`src/rtl/puf_challenge_sequencer.sv`:
```
// rtl/puf_challenge_sequencer.sv - PUF array challenge sequencer streaming {err,challenge,response} records
// Optional build macro: PUF_MAJORITY_EN (three evaluations per challenge, bitwise majority vote).
module puf_challenge_sequencer #(
    parameter int CHAL_W         = 8,
    parameter int RESP_W         = 8,
    parameter int EN_W           = 32,
    parameter int SETTLE_CYCLES  = 16,
    parameter int TIMEOUT_CYCLES = 4096
) (
    input  logic                     clock,
    input  logic                     computer_reset,
    input  logic                     start,
    input  logic [CHAL_W-1:0]        chal_first,
    input  logic [CHAL_W:0]          chal_count,
    input  logic [EN_W-1:0]          enable_mask,
    output logic [EN_W-1:0]          puf_enable,
    output logic [CHAL_W-1:0]        puf_challenge,
    input  logic [RESP_W-1:0]        puf_out,
    input  logic                     puf_all_done,
    output logic                     resp_valid,
    input  logic                     resp_ready,
    output logic [RESP_W+CHAL_W:0]   resp_data,
    output logic                     busy,
    output logic                     run_done
);

    localparam int TW = $clog2(TIMEOUT_CYCLES + 1);
    localparam int SW = $clog2(SETTLE_CYCLES + 1);

    localparam logic [2:0] S_IDLE    = 3'd0;
    localparam logic [2:0] S_SETUP   = 3'd1;
    localparam logic [2:0] S_RUN     = 3'd2;
    localparam logic [2:0] S_CAPTURE = 3'd3;
    localparam logic [2:0] S_EMIT    = 3'd4;

    logic [2:0]        state;
    logic              done_meta;
    logic              done_s;
    logic [EN_W-1:0]   mask_q;
    logic [CHAL_W:0]   remaining;
    logic [SW-1:0]     settle_cnt;
    logic [TW-1:0]     tmo_cnt;
    logic              eval_err;
    logic [RESP_W-1:0] eval_resp;
    logic              settle_ok;
    logic              tmo_hit;

`ifdef PUF_MAJORITY_EN
    logic [1:0]        eval_idx;
    logic [RESP_W-1:0] vote0;
    logic [RESP_W-1:0] vote1;
    logic              err_acc;
`endif

    assign settle_ok  = (settle_cnt == SW'(SETTLE_CYCLES - 1));
    assign tmo_hit    = (tmo_cnt == TW'(TIMEOUT_CYCLES - 1));
    assign puf_enable = (state == S_RUN) ? mask_q : '0;
    assign busy       = (state != S_IDLE);

    always_ff @(posedge clock or negedge computer_reset) begin
        if (!computer_reset) begin
            state         <= S_IDLE;
            done_meta     <= 1'b0;
            done_s        <= 1'b0;
            mask_q        <= '0;
            remaining     <= '0;
            settle_cnt    <= '0;
            tmo_cnt       <= '0;
            eval_err      <= 1'b0;
            eval_resp     <= '0;
            puf_challenge <= '0;
            resp_valid    <= 1'b0;
            resp_data     <= '0;
            run_done      <= 1'b0;
`ifdef PUF_MAJORITY_EN
            eval_idx      <= '0;
            vote0         <= '0;
            vote1         <= '0;
            err_acc       <= 1'b0;
`endif
        end else begin
            done_meta <= puf_all_done;
            done_s    <= done_meta;
            run_done  <= 1'b0;
            case (state)
                S_IDLE: begin
                    if (start && chal_count != '0) begin
                        mask_q        <= enable_mask;
                        remaining     <= chal_count;
                        puf_challenge <= chal_first;
                        settle_cnt    <= '0;
                        tmo_cnt       <= '0;
`ifdef PUF_MAJORITY_EN
                        eval_idx      <= '0;
                        err_acc       <= 1'b0;
`endif
                        state         <= S_SETUP;
                    end
                end
                S_SETUP: begin
                    tmo_cnt <= tmo_cnt + TW'(1);
                    if (!settle_ok)
                        settle_cnt <= settle_cnt + SW'(1);
                    if (tmo_hit) begin
                        eval_err  <= 1'b1;
                        eval_resp <= '0;
                        state     <= S_CAPTURE;
                    end else if (settle_ok && !done_s) begin
                        // A done still high from the previous evaluation holds us here.
                        state <= S_RUN;
                    end
                end
                S_RUN: begin
                    tmo_cnt <= tmo_cnt + TW'(1);
                    if (done_s) begin
                        eval_err  <= 1'b0;
                        eval_resp <= puf_out;
                        state     <= S_CAPTURE;
                    end else if (tmo_hit) begin
                        eval_err  <= 1'b1;
                        eval_resp <= '0;
                        state     <= S_CAPTURE;
                    end
                end
                S_CAPTURE: begin
`ifdef PUF_MAJORITY_EN
                    if (eval_idx != 2'd2) begin
                        if (eval_idx == 2'd0)
                            vote0 <= eval_resp;
                        else
                            vote1 <= eval_resp;
                        err_acc    <= err_acc | eval_err;
                        eval_idx   <= eval_idx + 2'd1;
                        settle_cnt <= '0;
                        tmo_cnt    <= '0;
                        state      <= S_SETUP;
                    end else begin
                        resp_data  <= {err_acc | eval_err, puf_challenge,
                                       (vote0 & vote1) | (vote0 & eval_resp) | (vote1 & eval_resp)};
                        resp_valid <= 1'b1;
                        eval_idx   <= '0;
                        err_acc    <= 1'b0;
                        state      <= S_EMIT;
                    end
`else
                    resp_data  <= {eval_err, puf_challenge, eval_resp};
                    resp_valid <= 1'b1;
                    state      <= S_EMIT;
`endif
                end
                S_EMIT: begin
                    if (resp_ready) begin
                        resp_valid <= 1'b0;
                        remaining  <= remaining - (CHAL_W+1)'(1);
                        if (remaining == (CHAL_W+1)'(1)) begin
                            run_done <= 1'b1;
                            state    <= S_IDLE;
                        end else begin
                            puf_challenge <= puf_challenge + CHAL_W'(1);
                            settle_cnt    <= '0;
                            tmo_cnt       <= '0;
                            state         <= S_SETUP;
                        end
                    end
                end
                default: state <= S_IDLE;
            endcase
        end
    end

endmodule

```
`config.mk`:
```
export PLATFORM = asap7
export DESIGN_NAME = puf_challenge_sequencer
export DESIGN_NICKNAME = d
export VERILOG_FILES = /design/src/rtl/puf_challenge_sequencer.sv
export SDC_FILE = /design/constraint.sdc
export NUM_CORES = 1
export LEC_CHECK = 0
export BUFFER_PORTS_ARGS = -buffer_cell BUFx2_ASAP7_75t_R
export CAP_MARGIN = 20
export CORE_AREA = 1.5 1.5 10.5 19.6
export CORNER = TC
export CTS_CLUSTER_SIZE = 28
export DETAILED_ROUTE_END_ITERATION = 7
export DIE_AREA = 0 0 12 21.1
export HOLD_SLACK_MARGIN = 12.0
export PLACE_DENSITY_LB_ADDON = 0.3
export SYNTH_ARGS = -nofsm -noshare
export SYNTH_HDL_FRONTEND = slang
export SYNTH_SLANG_ARGS = --single-unit
```
`constraint.sdc`:
```
# times in ps, capacitances in fF
create_clock -name clock -period 880 [get_ports clock]
set_input_delay 88 -clock clock [delete_from_list [all_inputs] [get_ports clock]]
set_output_delay 88 -clock clock [all_outputs]
set_load 2 [all_outputs]
```
`asap7_excerpts/config.mk`:
```
# Excerpt of asap7/config.mk
# A value set with ?= is a default, which the design's own settings replace.
export DONT_USE_CELLS          = *x1p*_ASAP7* *xp*_ASAP7*
export DONT_USE_CELLS          += SDF* ICG*
export MIN_ROUTING_LAYER       ?= M2
export MIN_CLK_ROUTING_LAYER   ?= M4
export MAX_ROUTING_LAYER       ?= M7
```
`asap7_excerpts/tech.lef`:
```
# Excerpt of asap7/lef/asap7_tech_1x_201209.lef
LAYER M1
  TYPE ROUTING ;
  DIRECTION VERTICAL ;
  PITCH 0.036 ;
  WIDTH 0.018 ;
END M1
LAYER M2
  TYPE ROUTING ;
  DIRECTION HORIZONTAL ;
  WIDTH 0.018 ;
  PITCH 0.045 0.036 ;
END M2
LAYER M3
  TYPE ROUTING ;
  DIRECTION VERTICAL ;
  PITCH 0.036 ;
  WIDTH 0.018 ;
END M3
LAYER M4
  TYPE ROUTING ;
  DIRECTION HORIZONTAL ;
  PITCH 0.048 ;
  WIDTH 0.024 ;
END M4
LAYER M5
  TYPE ROUTING ;
  DIRECTION VERTICAL ;
  PITCH 0.048 ;
  WIDTH 0.024 ;
END M5
LAYER M6
  TYPE ROUTING ;
  DIRECTION HORIZONTAL ;
  PITCH 0.064 ;
  WIDTH 0.032 ;
END M6
LAYER M7
  TYPE ROUTING ;
  DIRECTION VERTICAL ;
  PITCH 0.064 ;
  WIDTH 0.032 ;
  TYPE ROUTING ;
  DIRECTION VERTICAL ;
END M7
# Excerpt of asap7/lef/asap7sc7p5t_28_R_1x_220121a.lef
SITE asap7sc7p5t
  CLASS CORE ;
  SIZE 0.054 BY 0.270 ;
END asap7sc7p5t
```
`asap7_excerpts/setRC.tcl`:
```
# Excerpt of asap7/setRC.tcl
# kohm/um and fF/um, for estimates until the routed wires are extracted.
set_layer_rc -layer M2 -resistance 4.62311E-02 -capacitance 1.84542E-01
set_layer_rc -layer M3 -resistance 3.63251E-02 -capacitance 1.53955E-01
set_layer_rc -layer M4 -resistance 2.03083E-02 -capacitance 1.89434E-01
set_layer_rc -layer M5 -resistance 1.93005E-02 -capacitance 1.71593E-01
set_layer_rc -layer M6 -resistance 1.18619E-02 -capacitance 1.76146E-01
set_layer_rc -layer M7 -resistance 1.25311E-02 -capacitance 1.47030E-01
set_wire_rc -signal -resistance 3.23151E-02 -capacitance 1.73323E-01
set_wire_rc -clock -resistance 5.13971E-02 -capacitance 1.44549E-01
```
`asap7_excerpts/cells.lib`:
```
/* Parts of the Liberty data used for synthesis and timing (excerpt, values as in the source). It
   holds, for a selection of cell families, the type with the most instances after synthesis (run
   1). Some cells of the worst setup path after layout (run 1) are included. Delay tables are given
   for some arcs of that path. All files have the units and conditions of the first. Everything else
   is left out. */
/* asap7/lib/NLDM/asap7sc7p5t_INVBUF_RVT_TT_nldm_220122.lib.gz */
library (asap7sc7p5t_INVBUF_RVT_TT_nldm_211120) {
  delay_model : table_lookup;
  capacitive_load_unit (1,ff);
  leakage_power_unit : "1pW";
  time_unit : "1ps";
  voltage_unit : "1V";
  nom_temperature : 25;
  nom_voltage : 0.7;
  operating_conditions (PVT_0P7V_25C) {
    process : 1;
    temperature : 25;
    voltage : 0.7;
  }
  lu_table_template (delay_template_7x7_x1) {
    variable_1 : input_net_transition;
    variable_2 : total_output_net_capacitance;
  }
  cell (INVx1_ASAP7_75t_R) {
    area : 0.04374;
    leakage_power () {
      value : 51.1588;
    }
    pin (Y) {
      direction : output;
      function : "!A";
      timing () {
        related_pin : "A";
        timing_sense : negative_unate;
        timing_type : combinational;
        cell_rise (delay_template_7x7_x1) {
          index_1 ("5, 10, 20, 40, 80, 160, 320");
          index_2 ("0.72, 1.44, 2.88, 5.76, 11.52, 23.04, 46.08");
          values ( \
            "6.90715, 9.84125, 15.5755, 26.9756, 49.6911, 95.0852, 185.841", \
            "8.69936, 11.6159, 17.3129, 28.738, 51.4415, 96.774, 187.526", \
            "11.5932, 15.2686, 21.1646, 32.4575, 55.0418, 100.506, 191.151", \
            "15.6899, 20.6986, 28.2361, 39.9619, 62.513, 107.798, 198.791", \
            "21.0838, 28.1233, 38.7407, 54.3196, 77.9532, 123.03, 213.516", \
            "28.5652, 38.3047, 53.061, 74.7708, 106.1, 154.007, 243.749", \
            "38.8422, 52.0426, 72.259, 102.852, 146.785, 210.057, 305.864" \
          );
        }
      }
    }
    pin (A) {
      direction : input;
      capacitance : 0.619928;
      rise_capacitance : 0.619928;
      fall_capacitance : 0.619647;
    }
  }
}
/* asap7/lib/NLDM/asap7sc7p5t_SEQ_RVT_TT_nldm_220123.lib */
library (asap7sc7p5t_SEQ_RVT_TT_nldm_220123) {
  lu_table_template (delay_template_7x7) {
    variable_1 : input_net_transition;
    variable_2 : total_output_net_capacitance;
  }
  cell (DFFASRHQNx1_ASAP7_75t_R) {
    area : 0.37908;
    leakage_power () {
      value : 288.555;
    }
    pin (QN) {
      direction : output;
      function : "IQN";
      timing () {
        related_pin : "CLK";
        timing_sense : non_unate;
        timing_type : rising_edge;
        cell_fall (delay_template_7x7) {
          index_1 ("5, 10, 20, 40, 80, 160, 320");
          index_2 ("0.72, 1.44, 2.88, 5.76, 11.52, 23.04, 46.08");
          values ( \
            "52.3163, 58.133, 67.2161, 80.6453, 102.26, 141.037, 216.121", \
            "54.0278, 59.8579, 68.9454, 82.3745, 103.994, 142.767, 217.848", \
            "57.3852, 63.2169, 72.3062, 85.7377, 107.359, 146.133, 221.215", \
            "63.0432, 68.8819, 77.9739, 91.4094, 113.046, 151.79, 226.828", \
            "71.2421, 77.1001, 86.1947, 99.6339, 121.274, 160.028, 235.072", \
            "82.509, 88.3227, 97.4044, 110.844, 132.466, 171.227, 246.26", \
            "97.6352, 103.419, 112.47, 125.896, 147.549, 186.348, 261.403" \
          );
        }
      }
    }
    pin (CLK) {
      direction : input;
      capacitance : 0.462899;
      rise_capacitance : 0.462899;
      fall_capacitance : 0.461096;
    }
    pin (D) {
      direction : input;
      capacitance : 0.561679;
      rise_capacitance : 0.561679;
      fall_capacitance : 0.558755;
    }
    pin (RESETN) {
      direction : input;
      capacitance : 0.73979;
      rise_capacitance : 0.73979;
      fall_capacitance : 0.737324;
    }
    pin (SETN) {
      direction : input;
      capacitance : 1.07945;
      rise_capacitance : 1.07724;
      fall_capacitance : 1.07945;
    }
    ff (IQN,IQNN) {
      clear : "!SETN";
      clocked_on : "CLK";
      next_state : "!D";
      preset : "!RESETN";
    }
  }
}
/* asap7/lib/NLDM/asap7sc7p5t_SIMPLE_RVT_TT_nldm_211120.lib.gz */
library (asap7sc7p5t_SIMPLE_RVT_TT_nldm_211120) {
  lu_table_template (delay_template_7x7_x1) {
    variable_1 : input_net_transition;
    variable_2 : total_output_net_capacitance;
  }
  cell (NOR2x1_ASAP7_75t_R) {
    area : 0.08748;
    leakage_power () {
      value : 82.0628;
    }
    pin (Y) {
      direction : output;
      function : "(!A * !B)";
    }
    pin (A) {
      direction : input;
      capacitance : 1.00136;
      rise_capacitance : 0.963743;
      fall_capacitance : 1.00136;
    }
    pin (B) {
      direction : input;
      capacitance : 1.01718;
      rise_capacitance : 1.01718;
      fall_capacitance : 1.01471;
    }
  }
  cell (OR3x1_ASAP7_75t_R) {
    area : 0.08748;
    pin (Y) {
      direction : output;
      function : "(A) + (B) + (C)";
      timing () {
        related_pin : "C";
        timing_sense : positive_unate;
        timing_type : combinational;
        cell_rise (delay_template_7x7_x1) {
          index_1 ("5, 10, 20, 40, 80, 160, 320");
          index_2 ("0.72, 1.44, 2.88, 5.76, 11.52, 23.04, 46.08");
          values ( \
            "14.2553, 17.3658, 23.2396, 34.7111, 57.4736, 102.87, 193.593", \
            "16.0139, 19.159, 25.0419, 36.5235, 59.279, 104.677, 195.392", \
            "19.1532, 22.2542, 28.1275, 39.6234, 62.4006, 107.812, 198.546", \
            "23.645, 26.787, 32.7036, 44.2243, 67.0239, 112.446, 203.179", \
            "29.68, 32.863, 38.6719, 50.3791, 73.158, 118.585, 209.32", \
            "37.4762, 40.8174, 46.7366, 58.2082, 81.0515, 126.735, 217.438", \
            "46.9761, 50.6463, 56.7742, 68.2082, 91.0297, 136.649, 227.424" \
          );
        }
      }
    }
    pin (A) {
      direction : input;
      capacitance : 0.591509;
      rise_capacitance : 0.591509;
      fall_capacitance : 0.589412;
    }
    pin (B) {
      direction : input;
      capacitance : 0.553062;
      rise_capacitance : 0.541743;
      fall_capacitance : 0.553062;
    }
    pin (C) {
      direction : input;
      capacitance : 0.553348;
      rise_capacitance : 0.540973;
      fall_capacitance : 0.553348;
    }
  }
}
```
* Word level (Yosys, flattened, before mapping)
Index checks and enable logic that the tools add are counted. Widths: inputs -> output; s select.
Storage, ports and cells: register bits after elaboration 100, word-level logic and storage cells 85
Cells by class: reduce and logical (&&, ||, !) cells 19, $add $sub $neg 4, equal/unequal tests 13, muxes and demuxes 36
Operators with widths (count):
- $mux 8 | 5
- $mux 13 | 3
- $pmux 13 s3 | 1
- $mux 32 | 1
- $pmux 8 s2 | 2
- $mux 5 | 4
- $mux 3 | 6
- $mux 9 | 2
- $pmux 9 s2 | 1
- $pmux 3 s5 | 1
- $pmux 5 s3 | 1
- $add 13x1->13 const B | 1
- $eq 13x12->1 const B | 1
- $reduce_and 4->1 | 3
- $eq 9x1->1 const B | 1
- $reduce_bool 3->1 | 3
- $reduce_bool 9->1 | 1
- $sub 9x1->9 const B | 1
- $add 8x1->8 const B | 1
- $ne 2x2->1 const B | 4
- $mux 1 | 7
- $eq 3x2->1 const B | 2
- $ne 3x3->1 const B | 2
- $reduce_bool 2->1 | 3
- other kinds (12) | 15

* Depth between registers and ports, before layout
Gate-level depths: netlist (run 1).
depth in word-level cells 5, mapped depth 9

* Least setup slack after synthesis (run 1)
No wires, ideal clock.
kind in2reg, start in chal_count[8], end reg tmo_cnt[8], stages on the path 7, arrival 303.4 ps, setup time 20.6 ps, required time 859.4 ps, setup slack 556.0 ps, cell sequence OR4x1 -> OR4x1 -> OA211x2 -> BUFx3 -> OAI21x1 -> BUFx2 -> AO221x2
Between the ends: cells in the longest elaborated chain, start to end 4
RTL lines:
- from (decl) | RTL line 14 | input logic [CHAL_W:0] chal_count,
- $reduce_bool 9->1 | RTL line 87 | if (start && chal_count != '0) begin
- $logic_and 1x1->1 | RTL line 87
- $ne 2x2->1 (no line)
- $reduce_and 4->1 (no line)
- to (signal assigned) | RTL line 101 | tmo_cnt <= tmo_cnt + TW'(1);
- to (signal assigned) | RTL line 114 | tmo_cnt <= tmo_cnt + TW'(1);
- to (decl) | RTL line 42 | logic [TW-1:0] tmo_cnt;
No other way between the ends. A chain may end at the register's enable or synchronous reset.

* Worst setup path after layout (run 1)
start reg state[2], end out puf_enable[5]
Between the ends: cells in the longest elaborated chain, start to end 2
RTL lines:
- from (decl) | RTL line 36 | logic [2:0] state;
- from (signal assigned) | RTL line 62 | state <= S_IDLE;
- from (signal assigned) | RTL line 97 | state <= S_SETUP;
- from (signal assigned) | RTL line 107 | state <= S_CAPTURE;
- $eq 3x2->1 | RTL line 57 | assign puf_enable = (state == S_RUN) ? mask_q : '0;
- $mux 32 | RTL line 57
- to (decl) | RTL line 16 | output logic [EN_W-1:0] puf_enable,
No other way between the ends.

* Cells and area after synthesis (run 1), for the excerpt's cell types
Instances and area:
- DFFASRHQNx1 | count 100, area of all instances 37.908 um^2
- NOR2x1 | count 75, area of all instances 6.561 um^2
- INVx1 | count 56, area of all instances 2.449 um^2
- OR3x1 | count 25, area of all instances 2.187 um^2
- types not in the excerpt (32) | count 291, area of all instances 29.743 um^2
- total | count 547, area of all instances 78.849 um^2

* Slew, load and delay along the final worst setup path (run 1)
Extracted parasitics: loads include the wires, and delays are computed at the effective capacitance, not at the whole load.
Launch: kind reg2out, launch clock arrival 66.8 ps
Arcs:
- DFFASRHQNx1 | arc CLK to QN, edges rise to fall, wire delay to the input 0.0 ps, input slew 30.0 ps, fanout 21, load 15.59 fF, arc delay 123.1 ps
- INVx1 | arc A to Y, edges fall to rise, wire delay to the input 1.3 ps, input slew 125.2 ps, fanout 16, load 11.93 fF, arc delay 94.8 ps
- OR3x1 | arc C to Y, edges rise to rise, wire delay to the input 0.5 ps, input slew 128.2 ps, fanout 1, load 0.74 fF, arc delay 34.4 ps
- BUFx3 | arc A to Y, edges rise to rise, wire delay to the input 0.1 ps, input slew 12.3 ps, fanout 33, load 37.92 fF, arc delay 61.0 ps
- NOR2x1 | arc B to Y, edges rise to fall, wire delay to the input 12.4 ps, input slew 131.2 ps, fanout 1, load 0.74 fF, arc delay 24.7 ps
- BUFx2 | arc A to Y, edges fall to fall, wire delay to the input 0.1 ps, input slew 27.4 ps, fanout 1, load 2.29 fF, arc delay 27.9 ps
End of the path: arrival 447.3 ps, required time 792.0 ps, setup slack 344.7 ps

==> results of run 1 <==
## through the flow
stage          utilization [%]  area (um2)  setup slack [ps]  cells  power, mW
2_1_floorplan                -        83.2               556    646      0.541
3_3_place_gp              58.7        93.7               432    870      0.592
3_5_place_dp              58.7        93.7               425    870      0.600
4_1_cts                   59.7        95.4               346    884      0.674
5_1_grt                   59.7        95.4               322    884      0.699
6_report                  59.7        95.4               345    884      0.672
## area by class of cell
type | instances | share of cell area [%]
multi-input cells | 357 | 37.7
clock inverters | 2 | 0.214
inverters | 56 | 2.57
clock buffers | 12 | 1.57
repair buffers | 125 | 9.63
tie cells | 100 | 4.58
well taps | 132 | 4.03
flip-flops and latches | 100 | 39.7
## synth_stat cells
cell         instances  area [um2]
BUFx3                6       0.525
XOR2x2               1       0.160
AND3x1              30        2.62
OR3x2                1       0.102
OR2x2                6       0.525
AND5x1               2       0.233
OR3x1               25        2.19
OAI21x1             26        3.03
OR4x1                8       0.816
AND2x2               7       0.612
TIEHIx1              1      0.0437
AO22x1               2       0.262
OA211x2              6       0.700
AND2x4               1       0.146
NOR2x1              75        6.56
AND5x2               1       0.292
BUFx2               27        1.97
OA21x2              38        3.88
OR4x2                2       0.233
INVx1               56        2.45
OR2x4                1       0.117
AO221x2              2       0.321
AOI21x1              6       0.700
OA22x2               2       0.292
OR5x1                3       0.350
OA31x2               2       0.437
AO221x1              7        1.02
NAND2x1             28        2.45
OAI22x1              4       0.583
NOR3x1               2       0.321
AO32x1               2       0.233
AOI22x1             11        1.60
AO21x1              46        4.02
AND4x1               8       0.816
DFFASRHQNx1        100        37.9
NAND3x1              2       0.321
## power by group through the flow
stage               clock [mW]  sequential [mW]  combinational, mW
global placement             0            0.271              0.321
floorplan                    0            0.256              0.285
global route            0.0819            0.273              0.344
CTS                     0.0780            0.269              0.328
finish                  0.0771            0.268              0.326
detailed placement           0            0.273              0.327
## worst min path at each step
stage               slack (ps)    startpoint         to  cells past startpoint
floorplan                   47     done_meta     done_s                      1
global placement            48     done_meta     done_s                      1
detailed placement          48     done_meta     done_s                      1
CTS                         16  puf_all_done  done_meta                      1
global route                13  puf_all_done  done_meta                      1
finish                      19  puf_all_done  done_meta                      1
## flip-flops by register name, summed over array words and instances, names as in the netlist
signal / flops
run_done: 1
mask_q: 32
remaining: 9
tmo_cnt: 13
puf_challenge: 8
eval_err: 1
resp_data: 17
settle_cnt: 5
resp_valid: 1
done_s: 1
state: 3
eval_resp: 8
done_meta: 1
## layout by cell type (no fill, tap or decap), types with 2 or more instances in the layout
master,n
BUFx10,2
OR2x2,6
NAND3x1,2
INVx1,56
AND5x1,2
OA211x2,6
OA22x2,2
BUFx2,120
BUFx3,5
AO22x1,2
AND2x2,7
OA31x2,2
AOI21x1,6
NOR2x1,75
OR4x1,8
AOI22x1,11
AND3x1,30
OA21x2,38
AO221x2,2
NOR3x1,2
OR4x2,2
AO221x1,7
OAI22x1,4
OAI21x1,26
TIEHIx1,100
OR5x1,3
AND4x1,8
NAND2x1,28
AO32x1,2
BUFx4,9
OR3x1,25
DFFASRHQNx1,100
AO21x1,46
## logic make-up after synthesis
group	synth area share, %
AOI/OAI and AO/OA	21.7
xor gates and xnor gates	0.203
buffers and inverters	6.27
DFF	48.1
other	0.0555
and+or+nand+nor	23.7
## metal layers
metal	part of all wire [%]	up-vias	wire length (um)	GRT usage [%]
M2	33	3132	551	15.9
M5	5.3	2	89	3.63
M1	-	2173	-	-
M6	0	2	0	0
M4	7.6	72	129	1.78
M7	0	-	0	0
M3	54	357	922	18.2
==> results.cfg, run 1 <==
[critical_path]
cp.depth = 5
critical_path_class = reg -> out
path_cells = INVx1, OR3x1, BUFx3, NOR2x1, BUFx2
worst_setup_path_end_kind = primary output
cpMaxStageDelayCell = DFFASRHQNx1
r2r-start = state[2]
required_ps = 792
critPathMaxFanout = 33
cp-endpoint = puf_enable[5]
cp-start-kind = flop
startpoint = state[2]
critPathTopFamily = buffers and inverters
max_stage_delay_ps = 123
worstReg2RegEnd = puf_challenge[0]
cp_num_buf_inv = 3
r2r_cells = 5
reg2reg_slack_ps = 422
worst_ep_arrival_time_ps = 447

[timing]
slew_headroom_pct = 34.1
tightest_slew_ps = 211
fmax_mhz = 1870
tns_ps = 0
finalHoldViolations = 0
finalMaxSlewViolations = 0
holdWs_ps = 19.1
period_share_pct = 60.8
final-setup-viol-count = 0
rsz0062_at_grt = no
finClkSkew_ps = 5.63
fin_crit_ps = 535

[finish]
n_antenna_cell = 0
ff_latch_area_um2 = 37.9
layout-drive-gt1-share_pct = 27.8
nFillCells = 885
area_delta_synth_final_pct = 21.0
multiInputGateArea_um2 = 36.0
nNetsFinal = 811

[global_route]
grt_pass1_wl_um = 2740
grt_max_degree = 66
gr-total-overflow = 0
grt_usage_pct = 8.15
grt_pass1_vias = 5484

[place]
routabilityCongestion = 0.539
post-dp-hpwl_um = 1330
numPortBuffers = 121

[clock_tree]
ctsResizeCount = 0
postCtsSetupBuffers = 0
path_clk_slew_ps = 30
htreeDepth = 3
clock-sinks = 100
cts_tree = built
clockBufferDepth = 2
clk_latency_ps = 68
cts_root_buffer = BUFx4
cts_hold_buffers = 0
cts_made_buffers = 9

[yosys]
syn_area_um2 = 78.8
ys_seq_area_share_pct = 48.1
ys_ff_latch = 100
ys_warn_count = 1
syn_inst = 547
syn_area_per_cell_um2 = 0.144
synthDistinctLibCells = 36

[floorplan]
die_y_um = 21.1
design.core.area_um2 = 160
ios = 122
dieWidth_um = 12
rows = 66
die_area_um2 = 253
start_util_pct = 49.4

[power_and_ir_drop]
p_per_area_mw_per_mm2 = 7040
switchingPower_mw = 0.285
power_frac_seq_pct = 39.9
p_int_mw = 0.386
irDropWorstVdd_mv = 2.15
clkPwrFrac_pct = 11.5
switching_share_pct = 42.5
p_comb_share_pct = 48.6
leakagePower_nw = 61.9

[run]
cap_viol_max_count = 0

[route]
wl_per_cell_um = 1.92
vias_per_cell = 6.49
drc = 0
drt_iter0_drc = 170
num_vias = 5738
ant_nets = 0
wl_um = 1690
drt_first_pass_iters = 4

[min_path]
hp-class = in -> reg

[status]
status = completed
No activity file was read; power rests on OpenSTA's default activity.
==> inputs of run 2 (changes only) <==
Settings changed: ABC_AREA from default to 1, CORE_AREA 1.5 1.5 10.5 19.6 to 1.5 1.5 10.8 20.2, DIE_AREA 0 0 12 21.1 to 0 0 12.3 21.7.
Clock period 880 ps to 480 ps, I/O delays scaled along.
==> run 2 against run 1 <==
Effect of this change:
- sequential power grew 87%
- sequential share of layout area shrank 4.2 points
- count of clock-buffer cells in the layout shrank 2
- global-route usage grew 0.10 points
- critical path depth grew 1
- flip-flop and latch count is the same
- final cell count grew 15%
- synthesized cell count grew 9.5%
- routed wire length grew 5.9%
- utilization grew 2.9 points
- critical endpoint is now puf_enable[6]
==> results.cfg, run 2 <==
[status]
status = completed

[timing]
setup_slack_ps = 59.6
period_share_pct = 87.6
rsz0062_at_grt = no
tightest_slew_ps = 248
slew_headroom_pct = 22.4
tns_ps = 0
finalMaxSlewViolations = 0
fin_crit_ps = 420
final-setup-viol-count = 0
finalHoldViolations = 0
finClkSkew_ps = 5.95
fmax_mhz = 2380

[route]
wl_um = 1790
vias_per_cell = 5.98
route.m4.wl_um = 141
drt_iter0_drc = 114
ant_nets = 0
drt_first_pass_iters = 4
drc = 0
num_vias = 6098
wl_m2_um = 554
wl_m3_um = 1010
wl_per_cell_um = 1.76

[power_and_ir_drop]
leakagePower_nw = 71.6
irDropWorstVdd_mv = 3.14
p_per_area_mw_per_mm2 = 12000

[clock_tree]
cts_tree = built
clockBufferDepth = 2
htreeDepth = 3
clock-sinks = 100
cts_root_buffer = BUFx4
clk_latency_ps = 69
path_clk_slew_ps = 32
cts_made_buffers = 9
ctsResizeCount = 0

[global_route]
gr-total-overflow = 0
grt_max_degree = 67
grt_usage_pct = 8.25
grt_pass1_vias = 6026
grt_pass1_wl_um = 2910

[finish]
largest_register = mask_q
stdcell_area_um2 = 107
area_delta_synth_final_pct = 26.6
largest_reg_flops = 32
nNetsFinal = 941
fin_util_pct = 62.6
mostFrequentLayoutCell = BUFx2
n_antenna_cell = 0
reg_top3 = mask_q: 32 flops, resp_data: 17 flops, tmo_cnt: 13 flops
layout-drive-gt1-share_pct = 31.0
final_cell_mix = 191 x BUFx2, 121 x NOR2x1, 100 x DFFASRHQNx1, 100 x TIEHIx1, 65 x INVx1

[yosys]
yosys.area.top_type_share_pct = 44.9
ys_warn_count = 1
ys_ff_latch = 100
synthMostInstantiatedCell = NOR2x1
syn_inst = 599
synth.area.top_cells = DFFASRHQNx1 45%, NOR2x1 13%, AOI21x1 7.5%
yosys-top-cells-count = 121 x NOR2x1, 100 x DFFASRHQNx1, 66 x INVx1
ys_seq_area_share_pct = 44.9
synth_flop_cell = DFFASRHQNx1
syn_area_per_cell_um2 = 0.141
synth_async_sr_flop_share_pct = 100
syn_area_um2 = 84.3
yosysTopAreaCell = DFFASRHQNx1
synthDistinctLibCells = 29

[critical_path]
reg2reg_slack_ps = 119
critical_path_class = reg -> out
cp-start-kind = flop
worst_setup_path_end_kind = primary output
critPathMaxFanout = 17
worst_ep_arrival_time_ps = 372
required_ps = 432

[floorplan]
start_util_pct = 49.5
design.core.area_um2 = 171
die_y_um = 21.7
rows = 68
ios = 122
die_area_um2 = 267
dieWidth_um = 12.3

[place]
post-dp-hpwl_um = 1370
numPortBuffers = 121
routabilityCongestion = 0.543
dpl_worst_slack_ps = 128
placed_cell_area_um2 = 99.7

[run]
cap_viol_max_count = 0

[min_path]
hp-class = in -> async
run 2: cell types whose count changed after synthesis, sizes merged, moves of 13 or more:
cell	previous run	this run
AND3	30	10
OA21	38	14
AOI21	6	54
OAI21	26	40
INV	56	72
OR3	26	13
NAND2	28	54
NOR2	75	125
run 2: final timing paths:
kind | end | cells after the start | start
min reg2reg | done_s | 1 | done_meta
max in group asynchronous | tmo_cnt[10] | 3 | computer_reset
min in group clock | remaining[1] | 4 | chal_count[1]
max reg2reg | mask_q[10] | 6 | state[0]
min | remaining[6] | 2 | computer_reset
max | puf_enable[6] | 6 | state[1]
run 2: metrics by stage:
| stage | total power [mW] | std cells | hold WS (ps) |
|---|---|---|---|
| final | 1.28 | 1020 | 11.5 |
| after global routing | 1.33 | 1020 | 12.2 |
| after CTS | 1.29 | 1013 | 12.1 |
| after detailed placement | 1.15 | 934 | 48.2 |
| after global placement | 1.14 | 934 | 47.8 |
| after floorplan | 1.04 | 698 | 26.8 |
run 2: routing by layer:
layer  part of all wire (%)  GRT usage (%)
M5                      4.6           3.28
M7                        0              0
M3                       57           18.9
M6                        0              0
M4                      7.9           2.28
M2                       31           15.2
run 2: power breakdown:
part | internal, mW | switching, mW
clock network | 0.0433 | 0.0883
logic | 0.261 | 0.391
registers | 0.388 | 0.112
total | 0.693 | 0.591
run 2: timing repair:
action / CTS / global route
endpoints found under the setup margin: 0 / 0
endpoints found under the hold margin: 34 / 7
setup buffers: 0 / 0
hold buffers: 63 / 7
run 2: kinds of logic (layout without fill, tap and decap cells):
kind of cell | count (synthesis) | count (layout) | synth area share [%]
AO/OA/AOI/OAI | 149 | 149 | 19.4
XOR/XNOR | 15 | 15 | 2.85
buffers and inverters | 101 | 287 | 7.00
flip-flops | 100 | 100 | 44.9
other | 1 | 100 | 0.0519
AND/OR/NAND/NOR | 233 | 233 | 25.7
run 2: worst max-delay path: stages (launching register included):
cell and delay (ps):
DFFASRHQNx1 84, INVx2 23, AND3x1 44, INVx2 44, BUFx3 53, NOR2x1 15
BUFx2 25
run 2: layout make-up:
class / instances / area, um2
sequential: 100 / 37.9
timing repair buffer: 199 / 14.8
clock buffer: 10 / 0.991
fill: 898 / 63.7
tap: 136 / 3.97
clock inverter: 6 / 0.977
multi-input combinational: 397 / 40.5
inverter: 72 / 3.35
tie: 100 / 4.37
==> inputs of run 3 (changes only) <==
Settings changed: CORE_AREA 1.5 1.5 10.8 20.2 to 1.5 1.5 14.6 14.8, DIE_AREA 0 0 12.3 21.7 to 0 0 16.1 16.3.
==> run 3 against run 2 <==
Effect of this change:
- clock skew fell by 0.70 ps
- clock power rose by 9%
- sequential share of layout area rose by 0.19 points
- cell area fell by 0.52%
- hold slack got worse by 0.069 ps
- setup slack improved by 8.7 ps
- global-route usage fell by 0.24 points
- final cell count fell by 3.5%
- fmax rose by 2.1%
- combinational power barely moved
- count of clock-buffer cells in the layout did not move
- register-to-register slack got worse by 8 ps
- largest cell class unchanged
==> results.cfg, run 3 (synthesis gave the netlist of run 2 again) <==
[route]
drt_first_pass_iters = 3
drc = 0
wl_per_cell_um = 1.73
ant_nets = 0
wl_m3_um = 836
vias_per_cell = 6.25
wl_um = 1710
drt_iter0_drc = 131
route.m4.wl_um = 166
num_vias = 6154
wl_m2_um = 621

[timing]
period_share_pct = 85.8
holdWs_ps = 11.5
rsz0062_at_grt = no
finalMaxSlewViolations = 0
slew_headroom_pct = 43.7
finalHoldViolations = 0
tns_ps = 0
finClkSkew_ps = 5.25
tightest_slew_ps = 180
fmax_mhz = 2430
fin_crit_ps = 412
final-setup-viol-count = 0

[critical_path]
max_stage_delay_ps = 83
critPathMaxFanout = 28
required_ps = 432
cpMostUsedCell = INVx2
worst_setup_path_end_kind = primary output
cpMaxStageDelayCell = DFFASRHQNx1
path_cells = INVx2, AND3x1, INVx2, BUFx6f, NOR2x1, BUFx2
cp_num_buf_inv = 4
cp-start-kind = flop
worst_ep_arrival_time_ps = 364
critical_path_class = reg -> out
critPathTopFamily = buffers and inverters

[global_route]
grt_pass1_vias = 5779
grt_max_degree = 52
gr-total-overflow = 0
grt_usage_pct = 8.01
grt_pass1_wl_um = 2800

[finish]
mostFrequentLayoutCell = BUFx2
largest_register = mask_q
largest_reg_flops = 32
nNetsFinal = 945
area_delta_synth_final_pct = 26.0
n_antenna_cell = 0
final_cell_mix = 191 x BUFx2, 121 x NOR2x1, 100 x DFFASRHQNx1, 100 x TIEHIx1, 65 x INVx1
reg_top3 = mask_q: 32 flops, resp_data: 17 flops, tmo_cnt: 13 flops
layout-drive-gt1-share_pct = 31.3

[power_and_ir_drop]
p_per_area_mw_per_mm2 = 12200
irDropWorstVdd_mv = 3.22
leakagePower_nw = 72.6

[clock_tree]
htreeDepth = 3
postCtsSetupBuffers = 0
clockBufferDepth = 2
cts_hold_buffers = 67
cts_made_buffers = 9
path_clk_slew_ps = 32
clk_latency_ps = 68
cts_root_buffer = BUFx4
clock-sinks = 100
cts_tree = built
ctsResizeCount = 0

[floorplan]
dieWidth_um = 16.1
rows = 48
design.core.area_um2 = 169
die_y_um = 16.3
die_area_um2 = 262
start_util_pct = 49.8
ios = 122

[place]
numPortBuffers = 121
post-dp-hpwl_um = 1290
routabilityCongestion = 0.562

[min_path]
hp-class = in -> async

[status]
status = completed

[run]
cap_viol_max_count = 0
-- run 3: cell count changes in the layout (fill, tap and decap cells not counted) --
cell,change
CKINVDCx6p67,+1
BUFx6f,+3
CKINVDCx5p33,-1
BUFx3,+1
INVx8,+1
INVx4,-1
-- run 3: worst paths after layout --
kind	from	end	slack, ps	cells past startpoint
worst max-delay path	state[1]	puf_enable[6]	68	6
min in group clock	chal_count[4]	remaining[4]	16	4
worst max register to register	state[0]	tmo_cnt[5]	111	7
max in group asynchronous	computer_reset	mask_q[21]	359	3
worst min-delay path	computer_reset	remaining[5]	11	2
worst min register to register	done_meta	done_s	47	1
-- run 3: routing by layer --
metal  vias up  GRT usage [%]  part of all wire [%]
M1        2360              -                     -
M2        3357           17.7                    36
M3         361           16.2                    49
M4          76           2.57                   9.7
M5           0           2.70                   4.9
M6           0              0                     0
M7           -              0                     0
-- run 3: power breakdown --
part	switching [mW]	internal (mW)
combinational	0.389	0.263
sequential	0.110	0.388
clock	0.0928	0.0514
-- run 3: cell type report --
cell class,instances,area [um2]
Timing Repair Buffer,203,15.1
Inverter,72,3.35
Multi-Input combinational cell,397,40.5
Clock buffer,10,1.12
Sequential cell,100,37.9
Tap cell,96,2.80
Clock inverter,6,1.06
Tie cell,100,4.37
Fill cell,883,63.1
-- run 3: through the flow --
step	instance area [um2]	total power, mW	utilization (%)	std cells	setup WS [ps]
floorplan	88.7	1.04	-	698	182
CTS	106	1.30	62.6	980	74.5
detailed placement	98.9	1.15	58.4	897	120
global placement	98.9	1.14	58.4	897	129
global route	106	1.35	62.7	984	55.0
finish	106	1.29	62.7	984	68.4
